<file path="src/rtl/seq_div_if.sv">
// ----------------------------------------------------------------------------
// seq_div_if -- signal bundle between a requester and the seq_div divider.
//
// Handshake: the requester raises en for one cycle while the divider is idle
// (busy=0). The divider accepts it on that edge. Operands are read only on
// that edge. en seen while busy=1 is dropped and is not queued. The result
// (quot/rem/div_zero) is valid in the single cycle where data_rdy=1. There is
// no backpressure: the requester must take the result in that cycle. quot and
// rem then keep their value until the next result. abort cancels a division
// that is in flight.
//
// Signals (N = divisor width):
//   en, abort          requester -> divider, 1 bit each
//   dividend [2N-1:0]  requester -> divider
//   divisor  [N-1:0]   requester -> divider
//   quot     [2N-1:0]  divider -> requester
//   rem      [N-1:0]   divider -> requester
//   busy, data_rdy, div_zero   divider -> requester
// ----------------------------------------------------------------------------
interface seq_div_if #(
  parameter int N = 256
);
  logic           en;
  logic           abort;
  logic [2*N-1:0] dividend;
  logic [N-1:0]   divisor;
  logic [2*N-1:0] quot;
  logic [N-1:0]   rem;
  logic           busy;
  logic           data_rdy;
  logic           div_zero;

  modport master (
    output en, abort, dividend, divisor,
    input  quot, rem, busy, data_rdy, div_zero
  );

  modport slave (
    input  en, abort, dividend, divisor,
    output quot, rem, busy, data_rdy, div_zero
  );
endinterface

</file>
<file path="src/rtl/seq_div.sv">
// ----------------------------------------------------------------------------
// seq_div -- sequential unsigned restoring divider.
//
// The divider computes a 2N-bit dividend / N-bit divisor. It produces one
// quotient bit per clock, starting with the MSB. A full division takes 2N
// DIV cycles and is followed by one DONE cycle. In the DONE cycle data_rdy
// pulses and quot/rem are updated.
//
// Ports:
//   clk        sole clock, rising edge
//   rst_n      asynchronous active-low reset
//   bus        seq_div_if.slave (en, abort, dividend, divisor -> quot, rem,
//              busy, data_rdy, div_zero)
//   state_dbg  current FSM state (0 IDLE, 1 DIV, 2 DONE)
//
// Optional macro SEQ_DIV_ZERO_DETECT_EN:
//   When the macro is defined, a start with divisor==0 goes straight to DONE.
//   The result is quot = all ones, rem = dividend[N-1:0], and div_zero is
//   high in that DONE cycle.
//   When the macro is not defined, a zero divisor runs the full iteration.
//   The iteration gives the same quot/rem, and div_zero is tied to 0.
// ----------------------------------------------------------------------------
module seq_div #(
  parameter int N = 256
) (
  input  logic        clk,
  input  logic        rst_n,
  seq_div_if.slave    bus,
  output logic [1:0]  state_dbg
);

  localparam int CW = $clog2(2 * N);

  typedef enum logic [1:0] {
    IDLE = 2'd0,
    DIV  = 2'd1,
    DONE = 2'd2
  } state_t;

  state_t         state_q, state_d;

  // Dividend bits shift out at the top. Quotient bits shift in at the bottom.
  // After 2N shifts this register holds the complete quotient.
  logic [2*N-1:0] dq_q;
  logic [N-1:0]   dvs_q;
  logic [N:0]     pr_q;      // partial remainder, one spare bit for the shift
  logic [CW-1:0]  cnt_q;
  logic [2*N-1:0] quot_q;
  logic [N-1:0]   rem_q;

  logic [N:0]     pr_shift;
  logic [N:0]     pr_diff;
  logic           q_bit;
  logic           last_iter;
  logic           zero_fast;

`ifdef SEQ_DIV_ZERO_DETECT_EN
  assign zero_fast = (bus.divisor == '0);
`else
  assign zero_fast = 1'b0;
`endif

  // One restoring step: shift in the next dividend bit and compare.
  always_comb begin
    pr_shift  = {pr_q[N-1:0], dq_q[2*N-1]};
    pr_diff   = pr_shift - {1'b0, dvs_q};
    q_bit     = (pr_shift >= {1'b0, dvs_q});
    last_iter = (cnt_q == CW'(2 * N - 1));
  end

  // FSM state register
  always_ff @(posedge clk or negedge rst_n) begin
    if (!rst_n) state_q <= IDLE;
    else        state_q <= state_d;
  end

  // FSM next state. In IDLE, en takes priority over abort. abort has an
  // effect only in DIV.
  always_comb begin
    state_d = state_q;
    case (state_q)
      IDLE: if (bus.en) state_d = zero_fast ? DONE : DIV;
      DIV: begin
        if (bus.abort)     state_d = IDLE;
        else if (last_iter) state_d = DONE;
      end
      DONE:    state_d = IDLE;
      default: state_d = IDLE;
    endcase
  end

  // Datapath
  always_ff @(posedge clk or negedge rst_n) begin
    if (!rst_n) begin
      dq_q   <= '0;
      dvs_q  <= '0;
      pr_q   <= '0;
      cnt_q  <= '0;
      quot_q <= '0;
      rem_q  <= '0;
    end else begin
      case (state_q)
        IDLE: begin
          if (bus.en) begin
            dq_q  <= bus.dividend;
            dvs_q <= bus.divisor;
            pr_q  <= '0;
            cnt_q <= '0;
            if (zero_fast) begin
              quot_q <= '1;
              rem_q  <= bus.dividend[N-1:0];
            end
          end
        end
        DIV: begin
          if (!bus.abort) begin
            dq_q  <= {dq_q[2*N-2:0], q_bit};
            pr_q  <= q_bit ? pr_diff : pr_shift;
            cnt_q <= cnt_q + 1'b1;
            if (last_iter) begin
              quot_q <= {dq_q[2*N-2:0], q_bit};
              rem_q  <= q_bit ? pr_diff[N-1:0] : pr_shift[N-1:0];
            end
          end
        end
        default: ;
      endcase
    end
  end

  assign bus.quot     = quot_q;
  assign bus.rem      = rem_q;
  assign bus.busy     = (state_q != IDLE);
  assign bus.data_rdy = (state_q == DONE);
  assign state_dbg    = state_q;

`ifdef SEQ_DIV_ZERO_DETECT_EN
  // DONE with a captured zero divisor is reachable only through the fast path.
  assign bus.div_zero = (state_q == DONE) && (dvs_q == '0);
`else
  assign bus.div_zero = 1'b0;
`endif

endmodule

</file>
<file path="src/flat_wrapper.sv">
// flat-port wrapper written by rule: the top's interface ports become plain ports
module seq_div_flat 
#(
  parameter int N = 256
)
  (clk, rst_n, state_dbg, bus_en, bus_abort, bus_dividend, bus_divisor, bus_quot, bus_rem, bus_busy, bus_data_rdy, bus_div_zero);
  seq_div_if #(.N(N)) bus_i ();
  input  logic clk;
  input  logic rst_n;
  output logic [1:0] state_dbg;
  input wire logic [$bits(bus_i.en)-1:0] bus_en;
  input wire logic [$bits(bus_i.abort)-1:0] bus_abort;
  input wire logic [$bits(bus_i.dividend)-1:0] bus_dividend;
  input wire logic [$bits(bus_i.divisor)-1:0] bus_divisor;
  output wire logic [$bits(bus_i.quot)-1:0] bus_quot;
  output wire logic [$bits(bus_i.rem)-1:0] bus_rem;
  output wire logic [$bits(bus_i.busy)-1:0] bus_busy;
  output wire logic [$bits(bus_i.data_rdy)-1:0] bus_data_rdy;
  output wire logic [$bits(bus_i.div_zero)-1:0] bus_div_zero;
  assign bus_i.en = bus_en;
  assign bus_i.abort = bus_abort;
  assign bus_i.dividend = bus_dividend;
  assign bus_i.divisor = bus_divisor;
  assign bus_quot = bus_i.quot;
  assign bus_rem = bus_i.rem;
  assign bus_busy = bus_i.busy;
  assign bus_data_rdy = bus_i.data_rdy;
  assign bus_div_zero = bus_i.div_zero;
  seq_div #(.N(N)) u_core (.clk(clk), .rst_n(rst_n), .bus(bus_i), .state_dbg(state_dbg));
endmodule
</file>
<file path="config.mk">
export PLATFORM = asap7
export DESIGN_NAME = seq_div_flat
export DESIGN_NICKNAME = d
export VERILOG_FILES = /design/src/rtl/seq_div_if.sv /design/src/rtl/seq_div.sv /design/src/flat_wrapper.sv
export SDC_FILE = /design/constraint.sdc
export NUM_CORES = 2
export LEC_CHECK = 0
export BUFFER_PORTS_ARGS = -buffer_cell BUFx4_ASAP7_75t_R
export CAP_MARGIN = 30
export CORE_UTILIZATION = 60
export CORNER = TC
export DETAILED_ROUTE_END_ITERATION = 12
export PLACE_DENSITY = 0.83
export SYNTH_ARGS = -nofsm -noshare
export SYNTH_HDL_FRONTEND = slang
export SYNTH_SLANG_ARGS = --single-unit
</file>
<file path="constraint.sdc">
# times in ps, capacitances in fF
create_clock -name clk -period 1460 [get_ports clk]
set_clock_uncertainty 5 [all_clocks]
set_input_delay 73 -clock clk [delete_from_list [all_inputs] [get_ports clk]]
set_output_delay 73 -clock clk [all_outputs]
set_load 2 [all_outputs]
</file>
<file path="asap7_excerpts/config.mk">
# From asap7/config.mk (excerpt)
# A value set with ?= is a default, which the design's own settings replace.
export DONT_USE_CELLS          = *x1p*_ASAP7* *xp*_ASAP7*
export DONT_USE_CELLS          += SDF* ICG*
export IO_PLACER_H             ?= M4
export IO_PLACER_V             ?= M5
export MIN_ROUTING_LAYER       ?= M2
export MIN_CLK_ROUTING_LAYER   ?= M4
export MAX_ROUTING_LAYER       ?= M7
</file>
<file path="asap7_excerpts/tech.lef">
# From asap7/lef/asap7_tech_1x_201209.lef (excerpt)
LAYER M2
  TYPE ROUTING ;
  DIRECTION HORIZONTAL ;
  WIDTH 0.018 ;
  PITCH 0.045 0.036 ;
END M2
LAYER M3
  TYPE ROUTING ;
  DIRECTION VERTICAL ;
  PITCH 0.036 ;
  WIDTH 0.018 ;
END M3
LAYER M4
  TYPE ROUTING ;
  DIRECTION HORIZONTAL ;
  PITCH 0.048 ;
  WIDTH 0.024 ;
END M4
LAYER M5
  TYPE ROUTING ;
  DIRECTION VERTICAL ;
  PITCH 0.048 ;
  WIDTH 0.024 ;
END M5
LAYER M6
  TYPE ROUTING ;
  DIRECTION HORIZONTAL ;
  PITCH 0.064 ;
  WIDTH 0.032 ;
END M6
LAYER M7
  TYPE ROUTING ;
  DIRECTION VERTICAL ;
  PITCH 0.064 ;
  WIDTH 0.032 ;
  TYPE ROUTING ;
  DIRECTION VERTICAL ;
END M7
# From asap7/lef/asap7sc7p5t_28_R_1x_220121a.lef (excerpt)
SITE asap7sc7p5t
  CLASS CORE ;
  SIZE 0.054 BY 0.270 ;
END asap7sc7p5t
</file>
<file path="asap7_excerpts/setRC.tcl">
# From asap7/setRC.tcl (excerpt)
# kohm/um and fF/um, for estimates until the routed wires are extracted.
set_layer_rc -layer M2 -resistance 4.62311E-02 -capacitance 1.84542E-01
set_layer_rc -layer M3 -resistance 3.63251E-02 -capacitance 1.53955E-01
set_layer_rc -layer M4 -resistance 2.03083E-02 -capacitance 1.89434E-01
set_layer_rc -layer M5 -resistance 1.93005E-02 -capacitance 1.71593E-01
set_layer_rc -layer M6 -resistance 1.18619E-02 -capacitance 1.76146E-01
set_layer_rc -layer M7 -resistance 1.25311E-02 -capacitance 1.47030E-01
set_wire_rc -signal -resistance 3.23151E-02 -capacitance 1.73323E-01
set_wire_rc -clock -resistance 5.13971E-02 -capacitance 1.44549E-01
</file>
<file path="asap7_excerpts/cells.lib">
/* An excerpt, not the whole library; the values are those that the flow read. Cells: for some kinds
   of gate, the type with the most instances after synthesis. Some cells of the worst setup path
   after layout are included. Some of that path's arcs have their delay table, in full. Units and
   nominal conditions, the same in each file, are given once. Everything else is left out. */
/* asap7/lib/NLDM/asap7sc7p5t_AO_RVT_TT_nldm_211120.lib.gz */
library (asap7sc7p5t_AO_RVT_TT_nldm_211120) {
  delay_model : table_lookup;
  capacitive_load_unit (1,ff);
  leakage_power_unit : "1pW";
  time_unit : "1ps";
  voltage_unit : "1V";
  input_threshold_pct_fall : 50;
  input_threshold_pct_rise : 50;
  nom_temperature : 25;
  nom_voltage : 0.7;
  output_threshold_pct_fall : 50;
  output_threshold_pct_rise : 50;
  slew_lower_threshold_pct_fall : 10;
  slew_lower_threshold_pct_rise : 10;
  slew_upper_threshold_pct_fall : 90;
  slew_upper_threshold_pct_rise : 90;
  operating_conditions (PVT_0P7V_25C) {
    process : 1;
    temperature : 25;
    voltage : 0.7;
  }
  cell (AO21x1_ASAP7_75t_R) {
    area : 0.08748;
    leakage_power () {
      value : 121.333;
    }
    pin (Y) {
      direction : output;
      function : "(A1 * A2) + (B)";
    }
    pin (A1) {
      direction : input;
      capacitance : 0.556025;
    }
    pin (A2) {
      direction : input;
      capacitance : 0.57002;
    }
    pin (B) {
      direction : input;
      capacitance : 0.570737;
    }
  }
}
/* asap7/lib/NLDM/asap7sc7p5t_INVBUF_RVT_TT_nldm_220122.lib.gz */
library (asap7sc7p5t_INVBUF_RVT_TT_nldm_211120) {
  lu_table_template (delay_template_7x7_x1) {
    variable_1 : input_net_transition;
    variable_2 : total_output_net_capacitance;
  }
  cell (INVx1_ASAP7_75t_R) {
    area : 0.04374;
    leakage_power () {
      value : 51.1588;
    }
    pin (Y) {
      direction : output;
      function : "!A";
      timing () {
        related_pin : "A";
        timing_sense : negative_unate;
        timing_type : combinational;
        cell_fall (delay_template_7x7_x1) {
          index_1 ("5, 10, 20, 40, 80, 160, 320");
          index_2 ("0.72, 1.44, 2.88, 5.76, 11.52, 23.04, 46.08");
          values ( \
            "6.00518, 8.39622, 13.0781, 22.4237, 41.1426, 78.379, 153.031", \
            "7.71302, 10.1596, 14.8368, 24.1492, 42.761, 80.0613, 154.617", \
            "10.1061, 13.3743, 18.4017, 27.697, 46.399, 83.5346, 158.105", \
            "13.269, 17.8226, 24.5832, 35.049, 53.655, 90.7296, 165.181", \
            "17.3575, 23.7179, 33.1966, 47.1425, 68.0362, 105.158, 179.514", \
            "22.5185, 31.2389, 44.3655, 63.7283, 92.1292, 134.491, 208.906", \
            "28.6074, 40.4989, 58.5851, 85.3283, 124.678, 182.428, 267.697" \
          );
        }
      }
    }
    pin (A) {
      direction : input;
      capacitance : 0.619928;
    }
  }
}
/* asap7/lib/NLDM/asap7sc7p5t_OA_RVT_TT_nldm_211120.lib.gz */
library (asap7sc7p5t_OA_RVT_TT_nldm_211120) {
  lu_table_template (delay_template_7x7_x1) {
    variable_1 : input_net_transition;
    variable_2 : total_output_net_capacitance;
  }
  cell (OA211x2_ASAP7_75t_R) {
    area : 0.11664;
    pin (Y) {
      direction : output;
      function : "(A1 * B * C) + (A2 * B * C)";
      timing () {
        related_pin : "A1";
        timing_sense : positive_unate;
        timing_type : combinational;
        cell_rise (delay_template_7x7_x1) {
          index_1 ("5, 10, 20, 40, 80, 160, 320");
          index_2 ("1.44, 2.88, 5.76, 11.52, 23.04, 46.08, 92.16");
          values ( \
            "26.0492, 30.1948, 37.1163, 49.3414, 72.4842, 118.121, 209.116", \
            "27.4444, 31.5952, 38.5085, 50.7298, 73.8825, 119.529, 210.524", \
            "30.5091, 34.6449, 41.5378, 53.7815, 76.9395, 122.585, 213.587", \
            "36.2462, 40.3988, 47.3054, 59.5607, 82.7075, 128.369, 219.378", \
            "44.6327, 48.8613, 55.8159, 68.2865, 91.5128, 137.177, 228.186", \
            "55.7245, 60.074, 67.189, 79.3784, 102.921, 148.786, 239.724", \
            "69.3454, 74.2282, 81.7586, 94.1657, 117.352, 162.999, 254.447" \
          );
        }
      }
    }
    pin (A1) {
      direction : input;
      capacitance : 0.488092;
    }
    pin (A2) {
      direction : input;
      capacitance : 0.516908;
    }
    pin (B) {
      direction : input;
      capacitance : 0.393812;
    }
    pin (C) {
      direction : input;
      capacitance : 0.404454;
    }
  }
}
/* asap7/lib/NLDM/asap7sc7p5t_SEQ_RVT_TT_nldm_220123.lib */
library (asap7sc7p5t_SEQ_RVT_TT_nldm_220123) {
  cell (DFFASRHQNx1_ASAP7_75t_R) {
    area : 0.37908;
    leakage_power () {
      value : 288.555;
    }
    pin (QN) {
      direction : output;
      function : "IQN";
    }
    pin (CLK) {
      direction : input;
      capacitance : 0.462899;
    }
    pin (D) {
      direction : input;
      capacitance : 0.561679;
    }
    pin (RESETN) {
      direction : input;
      capacitance : 0.73979;
    }
    pin (SETN) {
      direction : input;
      capacitance : 1.07945;
    }
    ff (IQN,IQNN) {
      clear : "!SETN";
      clocked_on : "CLK";
      next_state : "!D";
      preset : "!RESETN";
    }
  }
}
/* asap7/lib/NLDM/asap7sc7p5t_SIMPLE_RVT_TT_nldm_211120.lib.gz */
library (asap7sc7p5t_SIMPLE_RVT_TT_nldm_211120) {
  cell (AND2x2_ASAP7_75t_R) {
    area : 0.08748;
    leakage_power () {
      value : 149.786;
    }
    pin (Y) {
      direction : output;
      function : "(A * B)";
    }
    pin (A) {
      direction : input;
      capacitance : 0.483326;
    }
    pin (B) {
      direction : input;
      capacitance : 0.526322;
    }
  }
  cell (NAND2x1_ASAP7_75t_R) {
    area : 0.08748;
    leakage_power () {
      value : 91.2355;
    }
    pin (Y) {
      direction : output;
      function : "(!A) + (!B)";
    }
    pin (A) {
      direction : input;
      capacitance : 0.990183;
    }
    pin (B) {
      direction : input;
      capacitance : 0.990331;
    }
  }
}
</file>
Word level (Yosys, flattened, before mapping)
Index checks and enable logic that the tools add are counted.
{ "word_totals": {"reg_bits": 1803, "input_bits": 772, "output_inout_bits": 773, "word_cells": 39} }
{ "op_classes": {"addsub": 2, "n_lt_le_gt_ge": 1, "eq_ne": 6, "muxes": 15, "bitwise": 1, "n_reduce_logical": 7} }
{ "op_table": {"columns": ["operator", "n"], "rows": [
  ["two-way mux 256 bit", 4],
  ["two-way mux 512 bit", 2],
  ["case mux 512 bit (2 select lines)", 1],
  ["case mux 256 bit (2 select lines)", 1],
  ["greater-or-equal comparator 257 x 256 -> 1 bit", 1],
  ["subtractor 256 bit", 1],
  ["two-way mux 9 bit", 2],
  ["case mux 9 bit (2 select lines)", 1],
  ["adder 9 x 1 -> 9 bit (second input constant)", 1],
  ["== test 9 bit (second input constant)", 1],
  ["two-way mux 2 bit", 3],
  ["AND reduction 3 bit", 2],
  ["!= test 2 bit (second input constant)", 2],
  ["case mux 2 bit (2 select lines)", 1],
  ["AND reduction 2 bit", 2],
  ["nonzero test 2 bit", 2],
  ["!= test 3 x 2 -> 1 bit (second input constant)", 1],
  ["== test 2 x 1 -> 1 bit (second input constant)", 1],
  ["== test 2 bit (second input constant)", 1],
  ["zero test 2 bit", 1],
  ["NOT 1 bit", 1]
]} }

Longest topological paths before layout
{ "depth": {"word_depth": 4, "depth_mapped": 19, "depth_no_buf": 17} }

Worst setup path before layout
No wires, ideal clock.
{ "synth_timing": {"path_kind": "register to register", "from": "reg u_core.dvs_q[0]", "to": "reg u_core.pr_q[244]", "setup_ps": 20.8, "arrival_ps": 558.0, "required_time_ps": 1434.2, "path_slack_ps": 876.2, "stages_incl_launch_ff": 18, "path_buffers": 0, "synth_period_minus_slack_ps": 583.8, "cell_sequence": "DFFASRHQNx1 > INVx1 > AND2x2 > FAx1 > AO21x1 > OA211x2 > OA22x2 > AO221x1 > AND5x1 > OA21x2 > AO21x1 > AO221x1 > AO221x1 > AO221x1 > XOR2x2 > AND2x2 > XNOR2x1 > AO22x1"} }
{ "synth_via": {"elab_chain_len": 4, "elab_cells_between_ends": 5, "classes_between": "1 x add/sub; 1 x order compare; 3 x mux"} }
{ "synth_rtl": {"columns": ["item", "line", "rtl"], "rows": [
  ["from (decl)", "seq_div.sv:45", "logic [N-1:0] dvs_q;"],
  ["from (signal assigned)", "seq_div.sv:106", "dvs_q <= bus.divisor;"],
  ["subtractor 256 bit / greater-or-equal comparator 257 x 256 -> 1 bit (equally long branches)", "seq_div.sv:66, seq_div.sv:67", null],
  ["two-way mux 256 bit (*)", "seq_div.sv:118", "pr_q <= q_bit ? pr_diff : pr_shift;"],
  ["two-way mux 256 bit (*)", "seq_div.sv:116", "if (!bus.abort) begin"],
  ["case mux 256 bit (2 select lines) (*)", "seq_div.sv:102", "case (state_q)"],
  ["to (signal assigned)", "seq_div.sv:118", null],
  ["to (decl)", "seq_div.sv:46", "logic [N:0] pr_q;"]
]} }
Every way passes the cells marked *; elsewhere a longest branch is shown, timed or not. The select of a mux whose other input is x is not followed.
A chain may end at the register's enable or synchronous reset.

Final worst setup path
{ "layout_timing": {"from": "reg u_core.dvs_q[2]", "to": "reg u_core.rem_q[49] (netlist: u_core.bus.rem[49])"} }
{ "layout_via": {"elab_chain_len": 2, "elab_cells_between_ends": 3, "classes_between": "1 x add/sub; 1 x order compare; 1 x mux"} }
{ "layout_rtl": {"columns": ["item", "line", "rtl"], "rows": [
  ["subtractor 256 bit / greater-or-equal comparator 257 x 256 -> 1 bit (equally long branches)", "seq_div.sv:66, seq_div.sv:67", null],
  ["two-way mux 256 bit (*)", "seq_div.sv:122", "rem_q <= q_bit ? pr_diff[N-1:0] : pr_shift[N-1:0];"],
  ["to (signal assigned)", "seq_div.sv:111", "rem_q <= bus.dividend[N-1:0];"],
  ["to (signal assigned)", "seq_div.sv:122", null],
  ["to (decl)", "seq_div.sv:49", "logic [N-1:0] rem_q;"]
]} }
Every way passes the cells marked *; elsewhere a longest branch is shown, timed or not.

Use of the excerpt's cells after synthesis
{ "synth_cell_usage": {"columns": ["cell", "n", "area_um2"], "rows": [
  ["DFFASRHQNx1", 1803, 683.481],
  ["NAND2x1", 1321, 115.561],
  ["AND2x2", 1294, 113.199],
  ["INVx1", 1252, 54.762],
  ["AO21x1", 1078, 94.303],
  ["OA211x2", 590, 68.818],
  ["other types (43)", 4183, 488.211],
  ["all cells", 11521, 1618.336]
]} }

Worst setup path after layout, arc by arc
Loads are pin plus wire capacitance. Wire resistance can move a delay away from a plain table lookup.
{ "layout_launch": {"path_kind": "register to register", "launch_clock_arrival_ps": 105.6} }
{ "layout_path_arcs": {"columns": ["cell", "arc", "edge_in_out", "wire_delay_in_ps", "input_transition_ps", "load_fF", "cell_delay_ps"], "rows": [
  ["DFFASRHQNx1", "CLK->QN", "rise->rise", 0.0, 15.7, 3.33, 70.8],
  ["INVx1", "A->Y", "rise->fall", 0.1, 43.8, 4.12, 29.8],
  ["OA211x2", "A1->Y", "fall->fall", 0.4, 38.1, 1.13, 38.9],
  ["AOI221x1", "B2->Y", "fall->rise", 0.1, 14.4, 2.93, 28.7],
  ["AO21x2", "A2->Y", "rise->rise", 0.5, 51.9, 5.63, 41.3],
  ["AO22x2", "B2->Y", "rise->rise", 2.0, 32.5, 4.80, 37.4],
  ["AND3x1", "B->Y", "rise->rise", 0.6, 28.0, 1.59, 32.3],
  ["OA211x2", "A1->Y", "rise->rise", 0.3, 20.5, 5.64, 40.8],
  ["AO21x1", "A1->Y", "rise->rise", 1.6, 33.7, 6.44, 44.9],
  ["AO21x2", "A2->Y", "rise->rise", 2.2, 63.6, 3.63, 39.4],
  ["AO221x1", "B1->Y", "rise->rise", 1.0, 23.3, 1.78, 33.8],
  ["AO21x2", "A2->Y", "rise->rise", 0.2, 22.7, 30.49, 74.9],
  ["BUFx6f", "A->Y", "rise->rise", 2.0, 153.7, 72.38, 56.0],
  ["AND3x1", "A->Y", "rise->rise", 82.6, 269.8, 1.08, 57.7],
  ["XNOR2x2", "B->Y", "rise->fall", 0.1, 20.6, 2.16, 40.1],
  ["NOR2x1", "B->Y", "fall->rise", 0.1, 14.7, 0.65, 10.6],
  ["AO21x1", "B->Y", "rise->rise", 0.1, 44.7, 0.60, 22.8]
]} }
{ "layout_capture": {"arrival_ps": 899.5, "required_time_ps": 1541.1, "path_slack_ps": 641.7} }

==> key figures <==
Status
  • Status: finished, violations left
  • Failing checks: slew limit

Timing
  • Fmax: 1.222 GHz
  • Final hold viol count: 0
  • RSZ-0062 raised after global routing: false
  • Max-slew headroom: -51.26%
  • Fin worst setup slack: 641.7 ps
  • Minimum clock period: 818.3 ps
  • Slew Viols, Final: 180
  • Setup TNS: 0 ps
  • Final worst-path cycle share: 56.05%
  • Final setup viols: 0
  • Worst-Margin Slew: 484.0 ps
  • Final Hold Slack: 16.09 ps

Final layout
  • Fill count: 12028
  • Sequential Area: 683.5 um^2
  • Multi-input logic area: 838.2 um^2
  • Layout Area Growth over Synthesis: 22.58%
  • Nets: 16390
  • Final core occ: 73.74%
  • Inserted Diodes: 0
  • Final Non-Filler Cells: 16276
  • Post-route cell area: 1984 um^2
  • Share of cells above drive strength 1: 39.88%

Yosys
  • Seq/Total Area, Yosys: 42.23%
  • Flops & latches, synth: 1803
  • Mapped cell area: 1618 um^2
  • Main flop type after synthesis: DFFASRHQNx1
  • Syn. warnings: 1
  • Ys async rst share: 100.0%
  • Cell variety after synth: 49
  • Synth Instances: 11521
  • Syn Area/Cell: 0.1405 um^2

Drt
  • Avg WL per Cell: 3.291 um
  • First-pass DRT Iterations: 5
  • M3 WL: 24250 um
  • Via count: 135024
  • Drt drc: 0
  • Initial drt markers: 4303
  • Post-DRT Antenna Nets: 0
  • M4 WL: 11730 um
  • DRT Wirelength: 53560 um
  • Vias/cell: 8.296
  • M2 wire length: 13860 um

Pwr
  • Comb pwr share: 56.8%
  • Cell-internal power: 4.541 mW
  • PwrDens: 3945 nW/um^2
  • Pwr Total: 7.826 mW
  • Maximum vdd drop: 2.272 mV
  • Leakage Power: 1509 nW
  • Sw Share: 41.96%
  • Net switching power: 3.284 mW
  • Sequential power share: 26.3%
  • Clock Power Share: 16.9%

CTS
  • CTS tree: built
  • CTS Buffer Depth: 3
  • Clk Tree Root Cell: BUFx16f
  • Setup bufs post-CTS: 0
  • Clock Sinks: 1803
  • Clk Latency, worst-skew pair: 116 ps
  • TritonCTS Buffers: 99
  • CTS HTree Levels: 3
  • Clock slew at reported path FFs: 19 ps

Worst setup path
  • WP data arrival: 899 ps
  • Worst reg2reg path depth: 16
  • Critical path fanouts, max: 90
  • CP Launch Type: flop
  • CP Class: flop to flop
  • Worst EP required: 1541 ps
  • Crit end category: flop

Global route
  • Gr usage total: 21.24%
  • Pin count of the biggest net entering global routing: 157
  • First-pass GRT wire length: 75440 um
  • Gr ovfl total: 0
  • Vias in the first global route: 117752

Floorplan
  • Die area: 2909 um^2
  • Initial Util: 60.16%
  • Horiz. Die Dim: 53.93 um
  • Ports: 1545
  • Die H: 53.93 um
  • Core region area: 2690 um^2
  • FP Rows: 192

Place
  • Post-Place Cells: 14982
  • Routability Congestion: 0.7582
  • DP Area: 1843 um^2
  • Post-DP HPWL: 41600 um
  • Worst slack at placement: 684.0 ps
  • IO buf count: 1543

Flow run
  • Max-Cap Viols: 0

Min path
  • Min-Delay Path Depth: 4
  • Hold/Removal Path Class: input pin to flop
-- layer usage --
layer | share of wire (%) | up-vias | track usage (%)
M3 | 45 | 15106 | 40.17
M4 | 22 | 2058 | 13.55
M7 | 0.12 | - | 0.1817
M5 | 6.1 | 192 | 7.450
M6 | 0.70 | 36 | 0.9733
M2 | 26 | 72771 | 44.01
M1 | - | 44861 | -
-- power groups by stage --
stage	clock network (mW)	registers, mW	logic, mW
2_1_floorplan	0	2.01	3.54
3_3_place_gp	0	2.07	4.20
3_5_place_dp	0	2.08	4.24
4_1_cts	1.31	2.05	4.33
5_1_grt	1.36	2.07	4.53
6_report	1.32	2.06	4.44
-- cells in the mapped netlist (3+ instances only) --
library cell | count | area (um^2)
OA22x2 | 3 | 0.4374
XNOR2x2 | 499 | 80.03
AOI221x1 | 17 | 3.470
OAI22x1 | 229 | 33.39
AO32x1 | 99 | 11.55
AOI211x1 | 13 | 2.274
OA211x2 | 590 | 68.82
OR2x2 | 79 | 6.911
OA222x2 | 3 | 0.5249
AO22x1 | 121 | 15.88
AOI21x1 | 624 | 72.78
OAI21x1 | 71 | 8.281
BUFx3 | 3 | 0.2624
XNOR2x1 | 150 | 26.24
AO211x2 | 6 | 1.400
AND4x1 | 54 | 5.511
DFFASRHQNx1 | 1803 | 683.5
NAND3x1 | 4 | 0.6415
OA31x2 | 3 | 0.6561
OR3x1 | 55 | 4.811
AO21x1 | 1078 | 94.30
BUFx2 | 550 | 40.10
AO221x1 | 110 | 16.04
AOI22x1 | 98 | 14.29
OA221x2 | 3 | 0.6998
INVx1 | 1252 | 54.76
AO21x2 | 9 | 0.9185
AND3x1 | 278 | 24.32
MAJx2 | 95 | 12.47
XOR2x2 | 56 | 8.981
NOR2x1 | 246 | 21.52
AO31x2 | 9 | 2.100
BUFx4f | 3 | 0.3499
AND5x1 | 4 | 0.4666
BUFx6f | 6 | 0.8748
AND2x2 | 1294 | 113.2
NAND2x1 | 1321 | 115.6
OR4x1 | 7 | 0.7144
OA21x2 | 666 | 67.97
-- layout make-up --
class                   count  area share [%]
repair buffers           2756           12.90
flip-flops and latches   1803           34.45
clock inverters            41          0.3440
multi-input cells        7900           42.26
well taps                 578          0.8496
clock buffers             141           2.451
inverters                1253           2.766
tie cells                1804           3.978
-- cells in the final DEF, fill, tap and decap left out, drive strengths merged, types with 3 or more instances in the layout --
cell       count
AND5           4
OA211        590
OR4            7
OR3           55
AND2        1294
AO221        110
AOI21        624
AO22         122
MAJ           95
NOR2         246
INV         1285
AND3         278
AO32          99
DFFASRHQN   1803
OA22           3
OA222          3
AO211          6
AOI211        13
AND4          54
AOI221        17
OA31           3
BUF         2897
AO21        1087
CKINVDC        9
XNOR2        649
OAI21         71
OR2           79
OA21         666
OAI22        229
NAND2       1321
AOI22         98
OA221          3
TIEHI       1803
AO31           9
XOR2          56
NAND3          4
-- flip-flops by register name (all words and copies together) (netlist names) --
name	count
u_core.cnt_q	9
u_core.bus.rem	256
u_core.dvs_q	256
u_core.state_dbg	2
u_core.dq_q	512
u_core.pr_q	256
u_core.bus.quot	512
-- timing repair --
item | CTS | global route
hold buffers | 1099 | 0
endpoints found under the hold margin | 850 | 0
setup endpoints to repair | 0 | 0
-- kinds of logic after synthesis --
family                     share of synthesized area, %
adders and majority gates                        0.7829
AOI/OAI and AO/OA                                 25.72
DFF                                               42.23
other                                          0.005406
buffers and inverters                             5.973
and+or+nand+nor                                   18.16
xor gates and xnor gates                          7.122
-- final timing paths --
kind | from | slack (ps) | end
max | u_core.dvs_q[2] | 642 | u_core.bus.rem[49]
min | bus_dividend[144] | 16 | u_core.dq_q[144]
max reg2reg | u_core.dvs_q[2] | 642 | u_core.bus.rem[49]
min reg2reg | u_core.bus.rem[234] | 52 | u_core.bus.rem[234]
max in group asynchronous | rst_n | 1063 | u_core.dq_q[226]
min in group asynchronous | rst_n | 17 | u_core.bus.rem[158]
-- worst max-delay path, cell delays in order, from the launching register on --
cell and delay, ps:
DFFASRHQNx1 71, INVx1 30, OA211x2 39, AOI221x1 29, AO21x2 41, AO22x2 37, AND3x1 32, OA211x2 41
AO21x1 45, AO21x2 39, AO221x1 34, AO21x2 75, BUFx6f 56, AND3x1 58, XNOR2x2 40, NOR2x1 11
AO21x1 23
(Power assumes the default switching activity.)
